[src/rtl/reset_seq_pkg.sv]
// Shared types and constants for the reset sequencer: FSM state encoding, default timing, counter sizing.
// Pure declarations; no latency or backpressure of its own.
package reset_seq_pkg;

  typedef enum logic [2:0] {
    HOLD    = 3'd0,
    STAGGER = 3'd1,
    RUN     = 3'd2,
    QUIESCE = 3'd3,
    ASSERT  = 3'd4
  } state_t;

  localparam int DEF_NUM_DOMAINS     = 3;
  localparam int DEF_SYNC_DEPTH      = 3;
  localparam int DEF_HOLD_CYCLES     = 16;
  localparam int DEF_STAGGER_CYCLES  = 4;
  localparam int DEF_QUIESCE_TIMEOUT = 64;
  localparam int DEF_WDT_CYCLES      = 1024;

  // Wide enough to hold max_val itself: ceil(log2(max_val)) + 1 bits.
  function automatic int cnt_width(input int max_val);
    return $clog2(max_val) + 1;
  endfunction

  function automatic int max_int(input int a, input int b);
    return (a > b) ? a : b;
  endfunction

endpackage

[src/rtl/reset_sync_async_n.sv]
// Active-low reset synchronizer: asserts asynchronously, deasserts DEPTH clock edges after reset_n rises.
// No flow control; output is a plain level.
module reset_sync_async_n #(
  parameter int DEPTH = 3
) (
  input  logic clock,
  input  logic reset_n,
  output logic rst_sync_n
);

  logic [DEPTH-1:0] sync_q;

  always_ff @(posedge clock or negedge reset_n) begin
    if (!reset_n) begin
      sync_q <= '0;
    end else begin
      sync_q <= {sync_q[DEPTH-2:0], 1'b1};
    end
  end

  assign rst_sync_n = sync_q[DEPTH-1];

endmodule

[src/rtl/reset_sequencer.sv]
// Ordered per-domain reset release with quiesced software partial resets; domain resets are registered.
// Optional watchdog enabled by RST_SEQ_WDT_EN; requests arriving outside RUN are dropped, not queued.
module reset_sequencer
  import reset_seq_pkg::*;
#(
  parameter int NUM_DOMAINS     = DEF_NUM_DOMAINS,
  parameter int SYNC_DEPTH      = DEF_SYNC_DEPTH,
  parameter int HOLD_CYCLES     = DEF_HOLD_CYCLES,
  parameter int STAGGER_CYCLES  = DEF_STAGGER_CYCLES,
  parameter int QUIESCE_TIMEOUT = DEF_QUIESCE_TIMEOUT,
  parameter int WDT_CYCLES      = DEF_WDT_CYCLES
) (
  input  logic                   clock,
  input  logic                   reset_n,
  input  logic                   sw_reset_req,
  input  logic [NUM_DOMAINS-1:0] sw_reset_mask,
  output logic                   quiesce_req,
  input  logic                   quiesce_ack,
  input  logic                   wdt_kick,
  output logic [NUM_DOMAINS-1:0] domain_reset_n,
  output logic                   all_released,
  output logic                   busy,
  output logic                   quiesce_timeout,
  output logic                   wdt_fired
);

  localparam int CNT_MAX = max_int(max_int(HOLD_CYCLES, STAGGER_CYCLES),
                                   max_int(QUIESCE_TIMEOUT, WDT_CYCLES));
  localparam int CW = cnt_width(CNT_MAX);

  typedef logic [CW-1:0] cnt_t;

  localparam cnt_t HOLD_LAST    = cnt_t'(HOLD_CYCLES - 1);
  localparam cnt_t STAGGER_LAST = cnt_t'(STAGGER_CYCLES - 1);
  localparam cnt_t QUIESCE_LAST = cnt_t'(QUIESCE_TIMEOUT - 1);

  logic rst_sync_n;

  reset_sync_async_n #(
    .DEPTH (SYNC_DEPTH)
  ) u_sync (
    .clock      (clock),
    .reset_n    (reset_n),
    .rst_sync_n (rst_sync_n)
  );

  state_t                 state_q, state_d;
  cnt_t                   cnt_q, cnt_d;
  logic [NUM_DOMAINS-1:0] target_q, target_d;
  logic [NUM_DOMAINS-1:0] dom_q, dom_d;
  logic                   qto_q, qto_d;

  logic [NUM_DOMAINS-1:0] pending;
  logic [NUM_DOMAINS-1:0] release_vec;
  logic                   last_release;
  logic                   sw_take;
  logic                   wdt_fire;

  // Lowest-index targeted domain still in reset, isolated as a one-hot vector.
  assign pending      = target_q & ~dom_q;
  assign release_vec  = pending & (~pending + 1'b1);
  assign last_release = (pending & ~release_vec) == '0;

  assign sw_take = (state_q == RUN) && sw_reset_req && (|sw_reset_mask);

`ifdef RST_SEQ_WDT_EN
  localparam cnt_t WDT_LAST = cnt_t'(WDT_CYCLES - 1);

  cnt_t wdt_cnt_q;
  logic wdt_fired_q;
  logic wdt_expire;

  assign wdt_expire = (state_q == RUN) && !wdt_kick && (wdt_cnt_q == WDT_LAST);
  // A software request in the same cycle wins over the watchdog.
  assign wdt_fire   = wdt_expire && !sw_take;

  always_ff @(posedge clock or negedge rst_sync_n) begin
    if (!rst_sync_n) begin
      wdt_cnt_q   <= '0;
      wdt_fired_q <= 1'b0;
    end else begin
      if ((state_q != RUN) || wdt_kick || wdt_expire) begin
        wdt_cnt_q <= '0;
      end else begin
        wdt_cnt_q <= wdt_cnt_q + 1'b1;
      end
      if (wdt_fire) begin
        wdt_fired_q <= 1'b1;
      end
    end
  end

  assign wdt_fired = wdt_fired_q;
`else
  logic wdt_kick_unused;

  assign wdt_kick_unused = wdt_kick;
  assign wdt_fire        = 1'b0;
  assign wdt_fired       = 1'b0;
`endif

  // Power-on state: everything targeted and held, counter cleared until the synchronizer lets go.
  always_ff @(posedge clock or negedge rst_sync_n) begin
    if (!rst_sync_n) begin
      state_q  <= HOLD;
      cnt_q    <= '0;
      target_q <= '1;
      dom_q    <= '0;
      qto_q    <= 1'b0;
    end else begin
      state_q  <= state_d;
      cnt_q    <= cnt_d;
      target_q <= target_d;
      dom_q    <= dom_d;
      qto_q    <= qto_d;
    end
  end

  always_comb begin
    state_d  = state_q;
    cnt_d    = cnt_q;
    target_d = target_q;
    dom_d    = dom_q;
    qto_d    = qto_q;

    unique case (state_q)
      HOLD: begin
        if (cnt_q == HOLD_LAST) begin
          dom_d   = dom_q | release_vec;
          cnt_d   = '0;
          state_d = last_release ? RUN : STAGGER;
        end else begin
          cnt_d = cnt_q + 1'b1;
        end
      end

      STAGGER: begin
        if (cnt_q == STAGGER_LAST) begin
          dom_d   = dom_q | release_vec;
          cnt_d   = '0;
          state_d = last_release ? RUN : STAGGER;
        end else begin
          cnt_d = cnt_q + 1'b1;
        end
      end

      RUN: begin
        if (sw_take) begin
          target_d = sw_reset_mask;
          cnt_d    = '0;
          state_d  = QUIESCE;
        end else if (wdt_fire) begin
          target_d = '1;
          cnt_d    = '0;
          state_d  = ASSERT;
        end
      end

      QUIESCE: begin
        // Ack is checked first so a coincident timeout does not flag.
        if (quiesce_ack) begin
          cnt_d   = '0;
          state_d = ASSERT;
        end else if (cnt_q == QUIESCE_LAST) begin
          qto_d   = 1'b1;
          cnt_d   = '0;
          state_d = ASSERT;
        end else begin
          cnt_d = cnt_q + 1'b1;
        end
      end

      ASSERT: begin
        dom_d   = dom_q & ~target_q;
        cnt_d   = '0;
        state_d = HOLD;
      end

      default: begin
        cnt_d   = '0;
        state_d = HOLD;
      end
    endcase
  end

  assign domain_reset_n  = dom_q;
  assign quiesce_req     = (state_q == QUIESCE);
  assign all_released    = (state_q == RUN);
  assign busy            = (state_q != RUN);
  assign quiesce_timeout = qto_q;

endmodule

[config.mk]
export PLATFORM = asap7
export DESIGN_NAME = reset_sequencer
export DESIGN_NICKNAME = d
export VERILOG_FILES = /design/src/rtl/reset_seq_pkg.sv /design/src/rtl/reset_sync_async_n.sv /design/src/rtl/reset_sequencer.sv
export SDC_FILE = /design/constraint.sdc
export NUM_CORES = 1
export LEC_CHECK = 0
export ABC_AREA = 1
export ABC_CLOCK_PERIOD_IN_PS = 540
export BUFFER_PORTS_ARGS = -buffer_cell BUFx2_ASAP7_75t_R
export CAP_MARGIN = 15
export CORE_UTILIZATION = 35
export CORNER = BC
export CTS_CLUSTER_DIAMETER = 25
export DETAILED_ROUTE_END_ITERATION = 6
export PLACE_DENSITY = 0.51
export SLEW_MARGIN = 10
export SYNTH_ARGS = -nofsm -noshare
export SYNTH_HDL_FRONTEND = slang
export SYNTH_SLANG_ARGS = --single-unit
[constraint.sdc]
# times in ps, capacitances in fF
create_clock -name clock -period 540 [get_ports clock]
set_input_delay 54 -clock clock [delete_from_list [all_inputs] [get_ports clock]]
set_output_delay 54 -clock clock [all_outputs]
set_load 10 [all_outputs]
After elaboration in Yosys (flattened, before gate mapping)
Cells that the tools add are included.
- bits in registers: 24
- bits of input ports: 8
- output and inout port bits: 8
- word-level logic and storage cells: 57
- add/sub/neg operators: 2
- equality and inequality tests: 12
- mux-type cells: 17
- bitwise operators: 10
- reductions and logical operators: 10
- operators with widths (operator ; count):
    $mux W11 ; 5
    $pmux W11 S4 ; 1
    $mux W3 ; 8
    $and A3 B3 Y3 ; 4
    $not A3 Y3 ; 4
    $pmux W3 S4 ; 1
    $add A11 B1 Y11 const B ; 1
    $eq A11 B2 Y1 const B ; 1
    $eq A11 B4 Y1 const B ; 1
    $eq A11 B6 Y1 const B ; 1
    $pmux W3 S3 ; 1
    $eq A3 B2 Y1 const B ; 2
    $logic_not A3 Y1 ; 2
    $reduce_and A3 Y1 ; 2
    $ne A2 B2 Y1 const B ; 2
    $reduce_and A4 Y1 ; 1
    $add A3 B1 Y3 const B ; 1
    $eq A3 B1 Y1 const B ; 1
    $eq A3 B3 Y1 const B ; 1
    $ne A3 B1 Y1 const B ; 1
    $ne A3 B2 Y1 const B ; 1
    $or A3 B3 Y3 ; 1
    $reduce_bool A3 Y1 ; 1
    $reduce_or A3 Y1 ; 1
    5 further kinds ; 6

Longest topological paths before layout
Gate-level depths: netlist of the first run.
- depth in word-level cells: 11
- depth in mapped cells: 8
- gate-level depth less buffers: 8

Cells and area by module
A second synthesis of the first run with hierarchy kept.
- cell total of the unflattened synthesis: 162
- area total of the unflattened synthesis: 21.841 µm²
- modules (own cells, without submodules) (module ; times used ; cells an instance ; area an instance (µm²) ; seq. area each (µm²)):
    reset_sequencer ; 1 ; 155 ; 20.441 ; 7.961
    reset_sync_async_n ; 1 ; 7 ; 1.400 ; 1.137

Worst setup path before layout of the first run
OpenSTA, ideal clock, no wires.
- kind: register -> register
- start point: register state_q[1]
- end point: register target_q[1]
- setup time: 14.6 ps
- arrival: 198.9 ps
- required time: 525.4 ps
- path slack: 326.5 ps
- cell stages (with the launch flop): 8
- buffers on the path: 1
- period minus slack after synthesis: 213.5 ps
- cell sequence: DFFASRHQNx1 -> INVx1 -> AND3x1 -> BUFx3 -> INVx1 -> OR2x2 -> NAND2x1 -> OA21x2
- longest elaborated chain between the ends: 4
- ends and longest elaborated chain (element ; line ; text):
    from (decl) ; reset_sequencer.sv:47 ; state_t state_q, state_d;
    from (signal assigned) ; reset_sequencer.sv:111 ; state_q <= state_d;
    $eq A3 B2 Y1 (*) ; - ;
    via all_released ; reset_sequencer.sv:21 ; output logic all_released,
    $logic_and A1 B1 Y1 (2 in a row) ; reset_sequencer.sv:64 ; assign sw_take = (state_q == RUN) && sw_reset_req && (|sw_reset_mask);
    $reduce_and A2 Y1 (no source line) (*) ; - ;
    to (signal assigned) ; reset_sequencer.sv:113 ; target_q <= target_d;
    to (decl) ; reset_sequencer.sv:49 ; logic [NUM_DOMAINS-1:0] target_q, target_d;
Mark *: on every way through the listed nets, which the timed path passes. The rest lies on a longest branch.
A chain may end at the register's enable or synchronous reset.

Worst setup path in the final report of the first run
- start point: register state_q[1]
- end point: output busy
- longest elaborated chain between the ends: 1
- ends and longest elaborated chain (element ; line ; text):
    $ne A3 B2 Y1 ; reset_sequencer.sv:189 ; assign busy = (state_q != RUN);
    to (decl) ; reset_sequencer.sv:22 ; output logic busy,
No other way between the ends.

==> qor.tcl, run 1 <==
set qor(ys_async_sr_fraction_pct) 100
set qor(first_global_vias) 1338
set qor(finalNetCount) 206
set qor(fin_crit_sh_pct) 45.8
set qor(antenna-diode-count) 0
set qor(synth-seq-area-share_pct) 42.2
set qor(synth_compound_area_share_pct) 14.0
set qor(post_synth_fa_ha_maj_area_fraction_pct) 0.609
set qor(post_synth_main_area_contributors) {DFFASRHQNx1_ASAP7_75t_R, NAND2x1_ASAP7_75t_R, NOR2x1_ASAP7_75t_R}
set qor(yosys.area_share.xor_xnor_pct) 5.21
set qor(cts_root_buf) {BUFx2_ASAP7_75t_R}
set qor(syn-instance-count) 158
set qor(worst-r2r-cell-count) 7
set qor(ys_ff_latch) 24
set qor(fin_crit_ps) 247
set qor(cts_hold_buf) 0
set qor(pin_count_of_the_biggest_net_entering_global_routing) 22
set qor(chip_width_um) 9.84
set qor(simple_gate_share_of_the_synthesized_area_pct) 31.7
set qor(cp_data_required_time_ps) 486
set qor(drcViolationCount) 0
set qor(drt_pass1_iterations) 2
set qor(globalRoutem4Util_pct) 0.957
set qor(synth_top_cells_by_count) {NAND2x1_ASAP7_75t_R, INVx1_ASAP7_75t_R, DFFASRHQNx1_ASAP7_75t_R}
set qor(buffer_ports.inserted) 13
set qor(cts.htree.levels) 1
set qor(global_route.usage.total_pct) 4.57
set qor(final_ant_viol_nets) 0
set qor(setup.worst_path.start_class) {flip-flop}
set qor(detail_route.iter0.violations) 30
set qor(filler_free_cell_count_of_the_finished_design) 252
set qor(m3_usage_pct) 9.10
set qor(share_of_final_layout_standard_cells_stronger_than_drive_strength_1_pct) 21.4
set qor(place_hpwl_um) 266
set qor(placeableCoreArea_um2) 58.8
set qor(gp_routability_congestion) 0.523
set qor(worst_hold_slack_ps) 6.29
set qor(post_cts_repair_setup_buffers) 0
set qor(final_max_slew_viol_count) 0
set qor(postSynth.topFlopCell) {DFFASRHQNx1_ASAP7_75t_R}
set qor(synth_area_per_cell_um2) 0.136
set qor(startpoint_of_the_worst_slack_reg_to_reg_timing_path) {cnt_q[0]}
set qor(areaGrowthSynthToFinish_pct) 17.1
set qor(grt.busiest_layer) {M2}
set qor(worst_clock_skew_ps) 3.35
set qor(cap_violations) 0
set qor(path_max_fanout) 6
set qor(insertion_delay_ps) 36
set qor(post_synth_instance_area_um2) 21.5
set qor(placement.cell_area_um2) 25.0
set qor(setup.worst_path.end_class) {output pin}
set qor(synth.lib_cells_used.distinct) 26
set qor(grt.overflow.total) 0
set qor(die_height_um) 9.84
set qor(yosys_warnings) 1
set qor(number_of_cells_after_detailed_placement) 249
set qor(numCtsBuffers) 3
set qor(crit-reg2reg-capture) {cnt_q[3]}
set qor(number_of_buffers_on_the_longest_clock_path) 2
set qor(yosysMostFrequentCell) {NAND2x1_ASAP7_75t_R}
set qor(setup.reg_to_reg.worst_slack_ps) 334
set qor(wire_per_inst_um) 1.33
set qor(synth_largest_area_cell) {DFFASRHQNx1_ASAP7_75t_R}
set qor(rsz0062_at_grt) {no}
set qor(irDropWorstVdd_mv) 1.63
set qor(clock_pin_slew_on_the_worst_setup_and_hold_paths_ps) 28
set qor(cts_sinks) 24
set qor(num_rows) 28
set qor(hold_path.class) {input port to async pin}
set qor(drt-total-wl_um) 334
set qor(worst_slew_pin_slew_ps) 138
set qor(detail_route.vias_per_cell) 5.25
set qor(cellLeakagePower_nw) 12.6
set qor(final-hold-violation-count) 0
set qor(setup_viol_count_final) 0
set qor(largest_family_of_logic_cells_by_synthesized_area) {simple AND/OR/NAND/NOR gates}
set qor(die_area_um2) 96.9
set qor(synth_top_area_share_pct) 42.2
set qor(power_per_cell_area_nw_per_um2) 9660
set qor(max_freq_mhz) 4050
set qor(worst-endpoint-arrival_ps) 193
set qor(sum_neg_setup_slack_ps) 0
set qor(global_route.usage.m2_pct) 10.7
set qor(ioPinCount) 16
set qor(grt_first_pass_wirelength_um) 583
set qor(routed-via-count) 1322
set qor(setup.worst_path.class) {flip-flop to output pin}
set qor(outcome) {finished, final reports clean}
set qor(tritoncts) {built}
set qor(finalInstanceArea_um2) 25.2
set qor(post_cts.resized_instances) 0
set qor(initial_core_util_pct) 36.6
set qor(timing.slew.headroom_pct) 56.8
sequential cells by signal, summed over array words and instances (netlist names):
name and count:
cnt_q 11, domain_reset_n 3, state_q 3, target_q 3, u_sync.sync_q 3, quiesce_timeout 1
critical path, stage by stage, from the launching register on:
cell                     delay [ps]
DFFASRHQNx1_ASAP7_75t_R          56
INVx1_ASAP7_75t_R                14
AND3x1_ASAP7_75t_R               35
INVx1_ASAP7_75t_R                20
BUFx2_ASAP7_75t_R                30
metrics by stage:
stage	utilization, %	total power, mW	setup slack (ps)
5_1_grt	42.9	0.254	283
3_5_place_dp	42.5	0.219	334
3_3_place_gp	42.5	0.217	335
6_report	42.9	0.244	293
4_1_cts	42.9	0.247	290
2_1_floorplan	-	0.208	326
report_power, final:
| part | leakage, nW | switching [mW] | total, mW | internal, mW |
|---|---|---|---|---|
| clock network | 0.130 | 0.0191 | 0.0268 | 0.00765 |
| logic | 9.70 | 0.0606 | 0.112 | 0.0519 |
| registers | 2.74 | 0.0238 | 0.104 | 0.0805 |
| total | 12.6 | 0.104 | 0.244 | 0.140 |
cell usage in the layout (no fill, tap or decap), drive strengths merged, types with 2 or more instances in the layout:
cell type  Yosys  layout
NOR3           2       2
AOI21          3       3
NAND3          3       3
AND3           7       7
AND2           5       5
OA21           3       3
BUF            2      16
OAI21         12      12
XNOR2          3       3
TIEHI          1      25
INV           25      25
NAND2         28      28
AO21           6       6
NOR2          19      19
OR2            4       4
DFFASRHQN     24      24
XOR2           4       4
OAI22          2       2
layer usage:
layer  vias to the layer above  wire length (um)
M1                         542                 -
M2                         735               143
M3                          33               166
M4                          12                12
M5                           0                11
M6                           0                 0
M7                           -                 0
worst max-delay path by stage:
stage / start / to / slack (ps)
6_report: state_q[1] / busy / 293
5_1_grt: state_q[1] / busy / 283
4_1_cts: state_q[1] / busy / 290
3_5_place_dp: state_q[1] / busy / 334
3_3_place_gp: state_q[1] / busy / 335
2_1_floorplan: state_q[1] / target_q[1] / 326
layout make-up:
| type | instances | area, um^2 |
|---|---|---|
| tie cells | 26 | 1.14 |
| clock buffers | 3 | 0.219 |
| flip-flops and latches | 24 | 9.10 |
| inverters | 25 | 1.09 |
| repair buffers | 13 | 0.948 |
| multi-input cells | 105 | 11.1 |
| well taps | 56 | 1.63 |
| fillers | 317 | 33.6 |
kinds of logic after synthesis:
logic type / after synthesis
DFF: 24
AOI/OAI and AO/OA: 27
buffers and inverters: 27
and+or+nand+nor: 70
xor gates and xnor gates: 7
other: 2
adders and majority gates: 1
(Power assumes the default switching activity.)
==> run 2: changes to the inputs <==
ABC_CLOCK_PERIOD_IN_PS = 240   (was 540)
clock period = 240 ps   (was 540 ps; I/O delays follow)
==> run 2 against run 1 <==
Effect of this change: register-to-register slack worse by 300 ps; clock skew is 0.24 ps higher; critical path depth stayed put; design area is 1.8% higher; sequential power is 130% higher; global-route usage hardly changed; worst hold slack better by 1.3 ps; critical path type unchanged; highest routed layer unchanged.
==> qor.tcl, run 2 (synthesized netlist as in run 1, its figures left out) <==
set qor(outcome) {finished, final reports clean}
set qor(number_of_cells_after_detailed_placement) 250
set qor(sum_neg_setup_slack_ps) 0
set qor(insertion_delay_ps) 36
set qor(setup.worst_path.end_class) {output pin}
set qor(largest_register_ffs) 11
set qor(hold_path.class) {input port to flip-flop}
set qor(drcViolationCount) 0
set qor(detail_route.vias_per_cell) 5.25
set qor(areaGrowthSynthToFinish_pct) 19.2
set qor(fin_crit_sh_pct) 90.5
set qor(cts_sinks) 24
set qor(number_of_buffers_on_the_longest_clock_path) 2
set qor(worst_slew_pin_slew_ps) 79.8
set qor(buffer_ports.inserted) 13
set qor(fillerInstances) 326
set qor(setup.worst_path.class) {flip-flop to output pin}
set qor(post_cts.resized_instances) 0
set qor(num_rows) 28
set qor(clock_pin_slew_on_the_worst_setup_and_hold_paths_ps) 30
set qor(tritoncts) {built}
set qor(post_cts_repair_setup_buffers) 0
set qor(power_per_cell_area_nw_per_um2) 21400
set qor(share_of_final_layout_standard_cells_stronger_than_drive_strength_1_pct) 23.8
set qor(irDropWorstVdd_mv) 3.77
set qor(route.layer.m2.wl_um) 146
set qor(cts_hold_buf) 4
set qor(drt-total-wl_um) 337
set qor(antenna-diode-count) 0
set qor(filler_free_cell_count_of_the_finished_design) 258
set qor(grt.overflow.total) 0
set qor(drt_pass1_iterations) 4
set qor(chip_width_um) 9.84
set qor(route.m3.wl_um) 160
set qor(fin_crit_ps) 217
set qor(largest-register) {cnt_q}
set qor(finalNetCount) 212
set qor(commonest_cells_after_routing_fill_and_taps_aside) {NAND2x1_ASAP7_75t_R, INVx1_ASAP7_75t_R, TIEHIx1_ASAP7_75t_R}
set qor(wl_m4_um) 18
set qor(routed-via-count) 1354
set qor(die_area_um2) 96.9
set qor(die_height_um) 9.84
set qor(gp_routability_congestion) 0.529
set qor(cellLeakagePower_nw) 12.9
set qor(path_max_fanout) 6
set qor(placeableCoreArea_um2) 58.8
set qor(cts_root_buf) {BUFx2_ASAP7_75t_R}
set qor(numCtsBuffers) 3
set qor(final-hold-violation-count) 0
set qor(cap_violations) 0
set qor(global_route.usage.total_pct) 4.62
set qor(setup_viol_count_final) 0
set qor(layout_commonest_cell) {NAND2x1_ASAP7_75t_R}
set qor(first_global_vias) 1304
set qor(grt_first_pass_wirelength_um) 583
set qor(pin_count_of_the_biggest_net_entering_global_routing) 13
set qor(detail_route.iter0.violations) 17
set qor(wire_per_inst_um) 1.31
set qor(cp_data_required_time_ps) 216
set qor(worst_clock_skew_ps) 3.59
set qor(timing.slew.headroom_pct) 75.0
set qor(rsz0062_at_grt) {no}
set qor(cts.htree.levels) 1
set qor(final_ant_viol_nets) 0
set qor(initial_core_util_pct) 36.6
set qor(worst-endpoint-arrival_ps) 193
set qor(final_max_slew_viol_count) 0
set qor(setup.worst_path.start_class) {flip-flop}
set qor(max_freq_mhz) 4610
set qor(ioPinCount) 16
set qor(place_hpwl_um) 273
## run 2: cell types whose count changed in the layout (fill, tap and decap cells not counted), sizes merged
cell,before,now
BUF,16,22
## run 2: final cells by class
cell class	instances	area, um^2	area share (%)
clock buffers	3	0.219	0.852
multi-input cells	105	11.1	43.2
tie cells	26	1.14	4.43
inverters	25	1.09	4.26
well taps	56	1.63	6.36
repair buffers	19	1.40	5.45
flip-flops and latches	24	9.10	35.4
## run 2: critical path: stages, from the launching register on
cell,delay [ps]
DFFASRHQNx1_ASAP7_75t_R,56
INVx1_ASAP7_75t_R,14
AND3x1_ASAP7_75t_R,35
INVx1_ASAP7_75t_R,20
BUFx2_ASAP7_75t_R,30
## run 2: routing by layer
metal	global-route usage [%]	vias up	share of wire [%]
M1	-	554	-
M4	1.25	13	5.3
M6	0	0	0
M7	0	-	0
M5	1.26	0	3.3
M3	8.87	47	47
M2	11.1	740	43
## run 2: stage by stage
step | setup slack (ps) | hold slack [ps] | utilization, % | area, um^2 | power, mW
after floorplan | 26.5 | 7.10 | - | 22.6 | 0.469
after global placement | 38.6 | 18.4 | 42.7 | 25.1 | 0.489
after detailed placement | 36.9 | 18.8 | 42.7 | 25.1 | 0.492
after CTS | 21.9 | 0.330 | 43.6 | 25.6 | 0.554
after global routing | 16.0 | 7.01 | 43.7 | 25.7 | 0.572
final | 22.9 | 7.62 | 43.7 | 25.7 | 0.549
## run 2: worst paths after layout
path | start | end | slack [ps] | depth (start not counted)
hold / removal | sw_reset_mask[0] | target_q[0] | 8 | 3
min in group asynchronous | reset_n | u_sync.sync_q[2] | 10 | 4
setup / recovery | state_q[1] | busy | 23 | 4
setup reg to reg | cnt_q[7] | cnt_q[9] | 35 | 7
max in group asynchronous | u_sync.sync_q[2] | cnt_q[4] | 139 | 2
hold reg to reg | u_sync.sync_q[1] | u_sync.sync_q[2] | 32 | 1
## run 2: report_power, final
group	internal (mW)	switching [mW]	total, mW	leakage, nW
logic	0.118	0.135	0.253	9.99
clock network	0.0172	0.0442	0.0615	0.130
registers	0.181	0.0536	0.235	2.74
==> run 3: changes to the inputs <==
CORE_UTILIZATION = 25   (was 35)
PLACE_DENSITY = 0.39   (was 0.51)
==> run 3 against run 2 <==
Effect of this change: worst hold slack got worse by 0.15 ps; core utilization fell by 13 points; fmax fell by 0.96%; design area rose by 2.0%; highest routed layer unchanged.
==> qor.tcl, run 3 (synthesized netlist as in run 1, its figures left out) <==
set qor(p_sw_mw) 0.238
set qor(swShare_pct) 41.5
set qor(irDropWorstVdd_mv) 4.40
set qor(power_mw) 0.573
set qor(initial_core_util_pct) 25.4
set qor(cts_hold_buf) 5
set qor(critPathMostFrequentCell) {INVx1_ASAP7_75t_R}
set qor(tritoncts) {built}
set qor(outcome) {finished, final reports clean}
set qor(end_of_flow_core_utilization_pct) 30.9
set qor(setup.worst_path.start_class) {flip-flop}
set qor(setup.worst_path.class) {flip-flop to output pin}
set qor(power_per_cell_area_nw_per_um2) 21900
set qor(drcViolationCount) 0
set qor(die_area_um2) 127
set qor(detail_route.vias_per_cell) 5.02
set qor(path_max_fanout) 6
set qor(cts_root_buf) {BUFx2_ASAP7_75t_R}
set qor(power.clock.fraction_pct) 14.5
set qor(die_height_um) 11.3
set qor(drt-total-wl_um) 364
set qor(p_int_mw) 0.336
set qor(first_global_vias) 1337
set qor(num_rows) 34
set qor(worst-path-stages) 4
set qor(slowest_stage) {DFFASRHQNx1_ASAP7_75t_R}
set qor(timing.slew.headroom_pct) 76.9
set qor(largest-register) {cnt_q}
set qor(dpl_worst_slack_ps) 34.3
set qor(worst-r2r-cell-count) 7
set qor(seq_power_share_pct) 40.9
set qor(areaGrowthSynthToFinish_pct) 21.7
set qor(grt.overflow.total) 0
set qor(crit_chain) {INVx1 > AND3x1 > INVx1 > BUFx2}
set qor(numCtsBuffers) 3
set qor(antenna-diode-count) 0
set qor(grt_first_pass_wirelength_um) 597
set qor(final-hold-violation-count) 0
set qor(crit_path_start) {state_q[1]}
set qor(final_max_slew_viol_count) 0
set qor(place_hpwl_um) 300
set qor(global_route.usage.total_pct) 3.79
set qor(largest_register_ffs) 11
set qor(buffer_ports.inserted) 13
set qor(worst_path_dominant_cell_family) {buffers and inverters}
set qor(rsz0062_at_grt) {no}
set qor(setup_viol_count_final) 0
set qor(min_from) {sw_reset_mask[0]}
set qor(worst_clock_skew_ps) 3.04
set qor(cellLeakagePower_nw) 13.0
set qor(share_of_final_layout_standard_cells_stronger_than_drive_strength_1_pct) 24.1
set qor(detail_route.iter0.violations) 34
set qor(wire_per_inst_um) 1.34
set qor(startpoint_of_the_worst_slack_reg_to_reg_timing_path) {cnt_q[0]}
set qor(fin_crit_sh_pct) 91.3
set qor(setup.worst_path.end_class) {output pin}
set qor(max_freq_mhz) 4560
set qor(worst-path-buf-inv) 3
set qor(combinationalPowerShare_pct) 44.6
set qor(worst-endpoint-arrival_ps) 195
set qor(cap_violations) 0
set qor(number_of_cells_after_detailed_placement) 262
set qor(fin_crit_ps) 219
set qor(post_cts.resized_instances) 0
set qor(holdPathStages) 3
set qor(max_stage_delay_ps) 56
set qor(pin_count_of_the_biggest_net_entering_global_routing) 14
set qor(finalNetCount) 212
set qor(filler_free_cell_count_of_the_finished_design) 271
set qor(sum_neg_setup_slack_ps) 0
set qor(cts_sinks) 24
set qor(number_of_buffers_on_the_longest_clock_path) 2
set qor(commonest_cells_after_routing_fill_and_taps_aside) {NAND2x1_ASAP7_75t_R, INVx1_ASAP7_75t_R, TIEHIx1_ASAP7_75t_R}
set qor(drt_pass1_iterations) 3
set qor(insertion_delay_ps) 37
set qor(worst_slew_pin_slew_ps) 73.8
set qor(ioPinCount) 16
set qor(gp_routability_congestion) 0.519
set qor(cp_data_required_time_ps) 216
set qor(post_cts_repair_setup_buffers) 0
set qor(layout_commonest_cell) {NAND2x1_ASAP7_75t_R}
set qor(final_ant_viol_nets) 0
set qor(hold_path.class) {input port to flip-flop}
set qor(routed-via-count) 1361
set qor(placeableCoreArea_um2) 84.8
set qor(clock_pin_slew_on_the_worst_setup_and_hold_paths_ps) 31
set qor(cts.htree.levels) 1
set qor(chip_width_um) 11.3
set qor(worst_setup_slack_final_ps) 20.8
[run 3: cell types whose count changed in the layout (fill, tap and decap cells not counted)]
cell and change:
BUFx8_ASAP7_75t_R +1
[run 3: power groups by stage]
stage | registers (mW) | logic [mW] | clock network, mW
2_1_floorplan | 0.235 | 0.234 | 0
3_3_place_gp | 0.238 | 0.252 | 0
3_5_place_dp | 0.239 | 0.255 | 0
4_1_cts | 0.235 | 0.258 | 0.0866
5_1_grt | 0.239 | 0.268 | 0.0900
6_report | 0.234 | 0.256 | 0.0832
[run 3: area by class of cell]
cell class | instances | area [um^2]
fillers | 407 | 58.6
multi-input cells | 105 | 11.1
flip-flops and latches | 24 | 9.10
well taps | 68 | 1.98
repair buffers | 19 | 1.40
tie cells | 26 | 1.14
inverters | 25 | 1.09
clock buffers | 4 | 0.394
[run 3: per-layer routing]
layer | routed length, um | part of all wire (%) | vias up | global-route usage (%)
M1 | - | - | 555 | -
M2 | 156 | 43 | 737 | 8.56
M3 | 177 | 49 | 56 | 7.54
M4 | 18 | 4.9 | 13 | 1.00
M5 | 11 | 3.0 | 0 | 1.34
M6 | 0 | 0 | 0 | 0
M7 | 0 | 0 | - | 0
[run 3: worst paths after layout]
| path | slack (ps) | end |
|---|---|---|
| worst max-delay path | 21 | busy |
| worst min-delay path | 7 | target_q[0] |
| worst max register to register | 33 | cnt_q[3] |
| worst min register to register | 32 | u_sync.sync_q[2] |
| max in group asynchronous | 132 | target_q[2] |
| min in group asynchronous | 9 | u_sync.sync_q[0] |
[run 3: per-stage QoR]
stage | hold slack, ps | instance area (um^2)
3_3_place_gp | 18.1 | 25.4
2_1_floorplan | 7.10 | 22.6
3_5_place_dp | 18.6 | 25.4
5_1_grt | 5.59 | 26.2
6_report | 7.47 | 26.2
4_1_cts | 6.06 | 26.2
[run 3: worst min-delay path, cell delays in order]
cell,delay (ps)
BUFx2_ASAP7_75t_R,11
AND3x1_ASAP7_75t_R,11
AO21x1_ASAP7_75t_R,12
